### config.mk
export PLATFORM = ihp-sg13g2
export DESIGN_NAME = shift_add_mul_ctrl
export DESIGN_NICKNAME = d
export VERILOG_FILES = /design/src/rtl/shift_add_mul_ctrl.sv
export SDC_FILE = /design/constraint.sdc
export NUM_CORES = 1
export LEC_CHECK = 0
export BUFFER_PORTS_ARGS = -buffer_cell sg13g2_buf_2
export CAP_MARGIN = 10
export CORE_MARGIN = 35
export CORE_UTILIZATION = 55
export DETAILED_ROUTE_END_ITERATION = 10
export MAX_ROUTING_LAYER = Metal4
export PLACE_DENSITY = 0.82
export SETUP_SLACK_MARGIN = 0.02
export SYNTH_ARGS = -nofsm -noshare
export SYNTH_HDL_FRONTEND = slang
export SYNTH_SLANG_ARGS = --single-unit
### constraint.sdc
create_clock -name clk -period 1.93 [get_ports clk]
set_input_delay 0.386 -clock clk [delete_from_list [all_inputs] [get_ports clk]]
set_output_delay 0.386 -clock clk [all_outputs]
set_load 0.02 [all_outputs]
### src/rtl/shift_add_mul_ctrl.sv
// Sequential shift-add multiplier: one multiplier bit per clock,
// multiplicand read live from an upstream PIPO register.
module shift_add_mul_ctrl #(
  parameter int N     = 16,
  parameter int CNT_W = 5
) (
  input  logic           clk,
  input  logic           rst,
  input  logic           start,
  input  logic [N-1:0]   mplier,
  input  logic [N-1:0]   mcand_in,
  output logic           ld_mcand,
  output logic           ready,
  output logic           busy,
  output logic           done,
  output logic [2*N-1:0] product
);

  typedef enum logic [1:0] {
    IDLE = 2'd0,
    CALC = 2'd1,
    DONE = 2'd2
  } state_e;

  state_e           state_q, state_d;
  logic [N-1:0]     a_q, a_d;
  logic [N-1:0]     q_q, q_d;
  logic [CNT_W-1:0] cnt_q, cnt_d;
  logic [2*N-1:0]   prod_q, prod_d;

  logic [N:0]       sum;
  logic [2*N-1:0]   shr;
  logic             last;
  logic             idle;

  // {C,A} sum, then {C,A,Q} >> 1 drops Q[0] and keeps the carry
  always_comb begin
    sum  = {1'b0, a_q} + (q_q[0] ? {1'b0, mcand_in} : '0);
    shr  = {sum, q_q[N-1:1]};
    last = (cnt_q == CNT_W'(N-1));
  end

  always_ff @(posedge clk) begin
    if (rst) begin
      state_q <= IDLE;
      a_q     <= '0;
      q_q     <= '0;
      cnt_q   <= '0;
      prod_q  <= '0;
    end else begin
      state_q <= state_d;
      a_q     <= a_d;
      q_q     <= q_d;
      cnt_q   <= cnt_d;
      prod_q  <= prod_d;
    end
  end

  always_comb begin
    state_d = state_q;
    a_d     = a_q;
    q_d     = q_q;
    cnt_d   = cnt_q;
    prod_d  = prod_q;
    unique case (state_q)
      IDLE: begin
        if (start) begin
          q_d     = mplier;
          a_d     = '0;
          cnt_d   = '0;
          state_d = CALC;
        end
      end
      CALC: begin
        a_d   = shr[2*N-1:N];
        q_d   = shr[N-1:0];
        cnt_d = cnt_q + CNT_W'(1);
        if (last) begin
          state_d = DONE;
          prod_d  = shr;
        end
      end
      DONE: state_d = IDLE;
      default: state_d = IDLE;
    endcase
  end

  // Reset forces the idle-facing view even before the first edge
  assign idle     = (state_q == IDLE);
  assign ready    = rst | idle;
  assign busy     = ~rst & (state_q == CALC);
  assign done     = ~rst & (state_q == DONE);
  assign ld_mcand = ~rst & idle & start;
  assign product  = prod_q;

endmodule
==> results.yml, run 1 <==
outcome:
  outcome: "complete, but fails checks"
  violations: "max-fanout violations"
floorplan:
  design.core.area_um2: 13600
  tapCellCount: 0
  rows: 30
  die_x_um: 190
  fp.dieH_um: 190
  io_pins: 71
  die_area_um2: 36000
  start_util_pct: 58.2
critical_path:
  critPathKind: "flop to flop"
  cp.buffers_inverters: 1
  worstPathCellList: "a21oi_1, nor4_1, a21oi_1, o21ai_1, a221oi_1, buf_1, xnor2_1, nor2_1, nor3_1"
  critPathSlowestCell: "dfrbpq_1"
  crit_fanout: 7
  cp_common_cell: "a21oi_1"
  cpPeakStageDelay_ns: 0.28
  critPathTopFamily: "compound AO/OA/AOI/OAI gates"
  end_kind: "flop"
  cp_data_required_time_ns: 2.12
  setup.worst_path.start_class: "flop"
  critPathArrivalTime_ns: 1.93
final_layout:
  nFillCells: 680
  utilization_pct: 70.2
  multi_input_area_um2: 3990
  insertedDiodeCount: 0
  syn_to_final_growth_pct: 20.6
  fin_nets: 749
  seq_area_um2: 3480
  drive_gt1_share_pct: 13.3
pwr:
  internal_power_w: 0.00281
  cellLeakagePower_nw: 300
  clock_power_share_pct: 30.6
  pwr-share-comb_pct: 9.1
  worst_ir_drop_vdd_mv: 9.06
  power_switching_w: 0.000641
  switching_share_pct: 18.6
  pwr-share-seq_pct: 60.3
  powerDensity_nw_per_um2: 363
synthesis:
  synth-seq-cells: 71
  yosys.area.top_type_share_pct: 44.1
  ys_seq_area_share_pct: 44.1
  synth_flop_cell: "dfrbpq_1"
  avgSynthCellArea_um2: 14.6
  synth_area_leader_cell: "dfrbpq_1"
  yosys_warnings: 1
  syn_area_um2: 7890
  yosysMostFrequentCell: "nor2_1"
  synthDistinctLibCells: 35
  yosys-top-cells-count: "nor2_1, nand2_1, dfrbpq_1"
  syn_inst: 541
  synth_area_leaders: "dfrbpq_1, nor2_1, nand2_1"
sta:
  worst_slew_pin_slew_ns: 0.414
  max-slew-margin-rel_pct: 83.5
  fin_setup_tns_ns: 0
  rsz0062_at_grt: "no"
  drv_fanout: 1
  timing.hold.ws_ns: 0.239
  skew_ns: 0.00506
  timing.final.crit_share_pct: 90.1
  finalHoldViolCount: 0
  max_freq_mhz: 575
  setup_viol: 0
  layout_min_cycle_time_ns: 1.74
  timing.final.max_slew_violations: 0
detailed_routing:
  drcViolationCount: 0
  drt_iter0_markers: 261
  vias: 4202
  avgViaCountPerCell: 5.83
  ant_nets: 0
  routedWlPerCell_um: 24.1
  drt_pass1_iterations: 4
  wirelength_um: 17400
placed_design:
  gp_congestion: 0.622
  port_buffers: 70
  hpwl_um: 14200
global_routing:
  grt_first_pass_wirelength_um: 27800
  grt_max_degree: 17
  antenna_found_initial: 0
  grt_overflow: 0
  track_usage_pct: 9.00
  grt_pass1_vias: 4255
min_path:
  min_path_type: "input port to flop"
cts:
  h-tree-depth: 4
  cts_buffers: 17
  cts_root_buffer: "buf_4"
  clkSinkCount: 71
  cts_tree: "done"
  clkTransAtPathRegs_ns: 0.03
  ctsLongestPathBuffers: 2
  clk-insertion-delay-late_ns: 0.33
run:
  cap_violations: 0
-- timing repair --
item / 4_1_cts / 5_1_grt
hold buffers: 0 / 0
setup buffers: 0 / 2
setup endpoints to repair: 0 / 1
resized for setup: 0 / 1
-- worst reg2reg max path: cells and delay by family (launching register included) --
| kind | cells | stage delay, ns |
|---|---|---|
| AO/OA/AOI/OAI | 4 | 0.69 |
| buffers and inverters | 1 | 0.12 |
| flip-flops | 1 | 0.28 |
| AND/OR/NAND/NOR | 3 | 0.35 |
| XOR/XNOR | 1 | 0.17 |
-- metal layers --
metal	routed length (µm)	track usage [%]	part of all wire [%]	vias to the layer above
Metal1	-	-	-	2186
Metal2	9390	16.7	54	1878
Metal3	7410	9.96	43	138
Metal5	0	-	0	-
Metal4	594	0.0598	3.4	0
-- sequential cells by signal, summed over array words and instances (netlist names) --
signal / count
a_q: 16
cnt_q: 5
product: 32
q_q: 16
state_q: 2
-- cell type report --
cell class | count | area share [%]
inverter | 14 | 0.896
clock buffer | 17 | 4.12
timing repair buffer | 120 | 10.6
clock inverter | 9 | 0.515
tie | 71 | 5.42
sequential | 71 | 36.6
multi-input combinational | 419 | 41.9
-- placed cells by master (no fill, tap or decap), types with 6 or more instances in the layout --
cell,instances
a21o_1,6
a21oi_1,44
a221oi_1,11
a22oi_1,12
and2_1,11
and3_1,6
buf_1,48
buf_2,71
buf_8,16
dfrbpq_1,71
inv_1,20
mux2_1,17
nand2_1,78
nand2b_1,12
nand3_1,6
nor2_1,87
nor3_1,32
nor4_1,6
o21ai_1,42
tiehi,71
xnor2_1,15
xor2_1,7
-- metrics by stage --
| stage | power (W) | setup WS, ns | instances | area [µm²] |
|---|---|---|---|---|
| 3_3_place_gp | 0.00240 | 0.0967 | 693 | 9050 |
| 5_1_grt | 0.00358 | 0.0333 | 721 | 9510 |
| 6_report | 0.00345 | 0.191 | 721 | 9510 |
| 4_1_cts | 0.00347 | 0.182 | 719 | 9490 |
| 2_1_floorplan | 0.00231 | 0.227 | 611 | 8400 |
| 3_5_place_dp | 0.00241 | 0.0363 | 693 | 9050 |
-- power groups by stage --
stage / clock network [W] / registers, W / logic (W)
2_1_floorplan: 0 / 0.00209 / 0.000227
3_3_place_gp: 0 / 0.00210 / 0.000299
3_5_place_dp: 0 / 0.00210 / 0.000308
4_1_cts: 0.00108 / 0.00208 / 0.000310
5_1_grt: 0.00114 / 0.00209 / 0.000354
6_report: 0.00106 / 0.00208 / 0.000315
-- worst paths after layout --
path | start | end | slack, ns | cells after the start
worst min register to register | product[10] | product[10] | 0.29 | 2
worst max register to register | q_q[0] | product[27] | 0.19 | 9
worst max-delay path | q_q[0] | product[27] | 0.19 | 9
worst min-delay path | start | cnt_q[3] | 0.24 | 2
-- logic make-up (layout without fill, tap and decap cells) --
group / Yosys count / count (layout) / share of synthesized area [%]
AO/OA/AOI/OAI: 115 / 115 / 14.5
XOR/XNOR: 22 / 22 / 4.05
buffers and inverters: 50 / 160 / 5.38
flip-flops: 71 / 71 / 44.1
multiplexers: 17 / 17 / 3.91
other: 1 / 71 / 0.0920
AND/OR/NAND/NOR: 265 / 265 / 27.9
Power figures use the tool's default switching activity.
==> inputs of run 2 (changes only) <==
--- a/config.mk
+++ b/config.mk
@@ -7,6 +7,7 @@
 export LEC_CHECK = 0
 export BUFFER_PORTS_ARGS = -buffer_cell sg13g2_buf_2
 export CAP_MARGIN = 10
+export CORE_ASPECT_RATIO = 0.9
 export CORE_MARGIN = 35
 export CORE_UTILIZATION = 55
 export DETAILED_ROUTE_END_ITERATION = 10
==> run 2 against run 1 <==
Against the previous run: the run still ends with max-fanout violations unresolved; largest cell class unchanged; wire length about the same; clock power about the same; clock-buffer cell count unchanged; die area about the same; flip-flop and latch count unchanged.
==> results.yml, run 2 (synthesis results as in run 1) <==
outcome:
  outcome: "complete, but fails checks"
  violations: "max-fanout violations"
floorplan:
  die_area_um2: 36000
  design.core.area_um2: 13800
  io_pins: 71
  die_x_um: 196
  rows: 29
  fp.dieH_um: 184
  start_util_pct: 57.2
  tapCellCount: 0
critical_path:
  end_kind: "flop"
  worstPathCellList: "buf_2, a21oi_1, nor4_2, and2_1, nor2b_1, a221oi_1, a221oi_1, and4_1, or3_1"
  cp_common_cell: "a221oi_1"
  critPathArrivalTime_ns: 1.99
  crit_fanout: 8
  cp_data_required_time_ns: 2.15
  critPathSlowestCell: "dfrbpq_1"
  setup.worst_path.start_class: "flop"
  critPathKind: "flop to flop"
  cpPeakStageDelay_ns: 0.29
run:
  cap_violations: 0
pwr:
  worst_ir_drop_vdd_mv: 13.4
  p_total_w: 0.00347
  cellLeakagePower_nw: 307
  powerDensity_nw_per_um2: 363
final_layout:
  syn_to_final_growth_pct: 21.1
  largest_register_ffs: 32
  fin_nets: 753
  drive_gt1_share_pct: 13.8
  final_cell_area_um2: 9550
  insertedDiodeCount: 0
  final_common_cell: "nor2_1"
  final_cell_mix: "nor2_1, nand2_1, buf_2, dfrbpq_1, tiehi"
detailed_routing:
  ant_nets: 0
  vias: 4199
  drt_iter0_markers: 260
  drt_pass1_iterations: 4
  routedWlPerCell_um: 24.0
  drcViolationCount: 0
  avgViaCountPerCell: 5.79
  wirelength_um: 17400
sta:
  worst_slew_pin_slew_ns: 0.405
  setup_viol: 0
  max_freq_mhz: 564
  drv_fanout: 1
  finalHoldViolCount: 0
  layout_min_cycle_time_ns: 1.77
  timing.final.max_slew_violations: 0
  timing.final.crit_share_pct: 91.8
  skew_ns: 0.00550
  rsz0062_at_grt: "yes"
  max-slew-margin-rel_pct: 83.9
cts:
  clkSinkCount: 71
  h-tree-depth: 4
  clk-insertion-delay-late_ns: 0.33
  cts_buffers: 17
  cts_tree: "done"
  clkTransAtPathRegs_ns: 0.03
  ctsLongestPathBuffers: 2
  cts_root_buffer: "buf_4"
global_routing:
  antenna_found_initial: 0
  grt_overflow: 0
  grt_first_pass_wirelength_um: 26900
  grt_max_degree: 17
  track_usage_pct: 8.82
  grt_pass1_vias: 4245
placed_design:
  port_buffers: 70
  gp_congestion: 0.628
  hpwl_um: 13600
  dpl_cell_area_um2: 9080
min_path:
  min_path_type: "input port to flop"
[run 2: final cells by class]
cell class / count / area [µm²]
clock buffer: 17 / 392
sequential: 71 / 3480
inverter: 14 / 85.3
multi-input combinational: 419 / 4000
fill: 709 / 4230
timing repair buffer: 124 / 1040
tie: 71 / 515
clock inverter: 9 / 49.0
[run 2: metal layers]
metal / share of wire, % / GRT usage (%) / vias to the layer above / wire length, µm
Metal4: 4.6 / 0 / 0 / 793
Metal1: - / - / 2194 / -
Metal5: 0 / - / - / 0
Metal3: 44 / 10.2 / 134 / 7610
Metal2: 52 / 15.9 / 1871 / 9000
[run 2: worst max-delay path, delay by kind of cell (launching register included)]
kind,cells,cell delay [ns]
simple gates,5,0.75
buf+inv,1,0.18
flops,1,0.29
compound gates,3,0.43
[run 2: report_power, final]
group | switching [W] | internal (W)
Combinational | 0.000192 | 0.000126
Sequential | 0.0000324 | 0.00205
Clock | 0.000426 | 0.000638
[run 2: what timing repair did]
item / 4_1_cts / 5_1_grt
hold buffers: 0 / 0
resized for setup: 0 / 2
endpoints found under the hold margin: 0 / 0
setup endpoints to repair: 0 / 9
setup buffers: 0 / 2
[run 2: worst paths after layout]
kind | cells after the start | to | start | slack, ns
max reg2reg | 9 | product[28] | q_q[0] | 0.16
max | 9 | product[28] | q_q[0] | 0.16
min | 2 | cnt_q[3] | start | 0.24
min reg2reg | 2 | product[11] | product[11] | 0.30
[run 2: metrics by stage]
| stage | instances | setup slack (ns) | hold slack [ns] | TNS, ns | utilization, % |
|---|---|---|---|---|---|
| after floorplan | 611 | 0.227 | 0.284 | 0 | - |
| after global placement | 697 | 0.0989 | 0.287 | 0 | 65.8 |
| after detailed placement | 697 | 0.0236 | 0.289 | 0 | 65.8 |
| after CTS | 723 | 0.0713 | 0.221 | 0 | 69.0 |
| after global routing | 725 | -0.0198 | 0.204 | -0.0198 | 69.3 |
| final | 725 | 0.158 | 0.238 | 0 | 69.3 |
==> inputs of run 3 (changes only) <==
--- a/config.mk
+++ b/config.mk
@@ -10,6 +10,7 @@
 export CORE_ASPECT_RATIO = 0.9
 export CORE_MARGIN = 35
 export CORE_UTILIZATION = 55
+export CTS_BUF_LIST = sg13g2_buf_4
 export DETAILED_ROUTE_END_ITERATION = 10
 export MAX_ROUTING_LAYER = Metal4
 export PLACE_DENSITY = 0.82
==> run 3 against run 2 <==
Against the previous run: the flow still finishes with violations (max-fanout violations); flip-flop and latch count did not move; non-clock buffer count unchanged; via count decreased by 0.64%; critical path depth did not move; clock skew shrank 0.00092 ns; wire length fell by 1.6%; critical path type unchanged.
==> results.yml, run 3 (synthesis results as in run 1) <==
outcome:
  outcome: "complete, but fails checks"
  violations: "max-fanout violations"
detailed_routing:
  avgViaCountPerCell: 5.75
  wirelength_um: 17100
  drcViolationCount: 0
  drt_iter0_markers: 244
  drt_pass1_iterations: 5
  vias: 4172
  routedWlPerCell_um: 23.6
  ant_nets: 0
sta:
  max_freq_mhz: 567
  skew_ns: 0.00458
  rsz0062_at_grt: "yes"
  timing.final.max_slew_violations: 0
  setup_viol: 0
  worst_slew_pin_slew_ns: 0.427
  drv_fanout: 1
  max-slew-margin-rel_pct: 83.0
  finalHoldViolCount: 0
  layout_min_cycle_time_ns: 1.76
  finalWorstSetupSlack_ns: 0.166
  timing.final.crit_share_pct: 91.4
pwr:
  pwr-share-seq_pct: 67.1
  worst_ir_drop_vdd_mv: 7.68
  clock_power_share_pct: 22.7
  pwr-share-comb_pct: 10.2
  internal_power_w: 0.00251
  cellLeakagePower_nw: 309
  powerDensity_nw_per_um2: 329
  power_switching_w: 0.000590
  switching_share_pct: 19.0
floorplan:
  die_area_um2: 36000
  fp.dieH_um: 184
  die_x_um: 196
  design.core.area_um2: 13800
  start_util_pct: 57.2
  io_pins: 71
  rows: 29
  tapCellCount: 0
critical_path:
  critPathSlowestCell: "dfrbpq_1"
  cp_common_cell: "a221oi_1"
  critPathArrivalTime_ns: 1.93
  critPathKind: "flop to flop"
  cp_data_required_time_ns: 2.10
  setup.worst_path.start_class: "flop"
  cp.buffers_inverters: 1
  crit_fanout: 8
  end_kind: "flop"
  worstPathCellList: "buf_2, a21oi_1, nor4_2, and2_1, nor2b_1, a221oi_1, a221oi_1, and4_1, or3_1"
  cpPeakStageDelay_ns: 0.29
  critPathTopFamily: "simple AND/OR/NAND/NOR gates"
cts:
  cts_buffers: 17
  clk-insertion-delay-late_ns: 0.28
  clkTransAtPathRegs_ns: 0.04
  cts_root_buffer: "buf_4"
  h-tree-depth: 4
  cts_tree: "done"
  clkSinkCount: 71
  ctsLongestPathBuffers: 2
final_layout:
  largest_register_ffs: 32
  fin_nets: 753
  final_cell_area_um2: 9410
  final_common_cell: "nor2_1"
  syn_to_final_growth_pct: 19.3
  final_cell_mix: "nor2_1, nand2_1, buf_2, dfrbpq_1, tiehi"
  nFillCells: 733
  insertedDiodeCount: 0
  drive_gt1_share_pct: 13.8
placed_design:
  hpwl_um: 13600
  port_buffers: 70
  dp_slack_ns: 0.0236
  dpl_cell_area_um2: 9080
  gp_congestion: 0.628
global_routing:
  track_usage_pct: 8.74
  metal4_usage_pct: 0.0723
  grt_pass1_vias: 4229
  grt_first_pass_wirelength_um: 26600
  grt_max_degree: 17
  antenna_found_initial: 0
  grt_use_metal3_pct: 10.1
  grt_use_metal2_pct: 15.6
  grt_overflow: 0
  busiest_layer: "Metal2"
run:
  cap_violations: 0
min_path:
  min_path_type: "input port to flop"
==> run 3: cell types whose count changed in the layout (fill, tap and decap cells not counted) <==
cell	before	now
buf_4	1	17
buf_8	16	0
==> run 3: area by class of cell <==
cell class	count	area, µm²	share of cell area [%]
timing repair buffer	124	1040	11.0
inverter	14	85.3	0.906
tie	71	515	5.48
clock buffer	17	247	2.62
clock inverter	9	49.0	0.521
sequential	71	3480	37.0
multi-input combinational	419	4000	42.5
==> run 3: power groups by stage <==
stage               clock, W  sequential [W]  combinational [W]
finish              0.000701         0.00208           0.000317
global route        0.000777         0.00208           0.000351
CTS                 0.000719         0.00208           0.000309
detailed placement         0         0.00210           0.000307
global placement           0         0.00210           0.000300
floorplan                  0         0.00209           0.000227
==> run 3: what timing repair did <==
item / 4_1_cts / 5_1_grt
gates resized for setup: 0 / 2
hold endpoints to repair: 0 / 0
setup buffers: 0 / 2
setup endpoints to repair: 0 / 5
hold buffers: 0 / 0
==> run 3: path summary, 6_finish.rpt <==
| check | startpoint | to | slack, ns | depth (start not counted) |
|---|---|---|---|---|
| max | q_q[0] | product[28] | 0.17 | 9 |
| min | start | cnt_q[3] | 0.28 | 2 |
| max reg2reg | q_q[0] | product[28] | 0.17 | 9 |
| min reg2reg | product[11] | product[11] | 0.30 | 2 |
==> run 3: stage by stage <==
stage / hold WS, ns / power [W] / TNS, ns / utilization [%] / cells
floorplan: 0.284 / 0.00231 / 0 / - / 611
global placement: 0.287 / 0.00240 / 0 / 65.8 / 697
detailed placement: 0.289 / 0.00241 / 0 / 65.8 / 697
CTS: 0.265 / 0.00311 / 0 / 68.0 / 723
global route: 0.244 / 0.00321 / -0.0271 / 68.3 / 725
finish: 0.283 / 0.00310 / 0 / 68.3 / 725
==> run 3: worst register-to-register path, stage delays in order (launching register included) <==
cell	delay, ns
dfrbpq_1	0.29
buf_2	0.18
a21oi_1	0.08
nor4_2	0.19
and2_1	0.14
nor2b_1	0.12
a221oi_1	0.09
a221oi_1	0.26
and4_1	0.21
or3_1	0.08
==> run 3: layer usage <==
| metal | share of wire [%] | wire length [µm] |
|---|---|---|
| Metal3 | 44 | 7500 |
| Metal4 | 4.0 | 686 |
| Metal2 | 52 | 8940 |
| Metal5 | 0 | 0 |
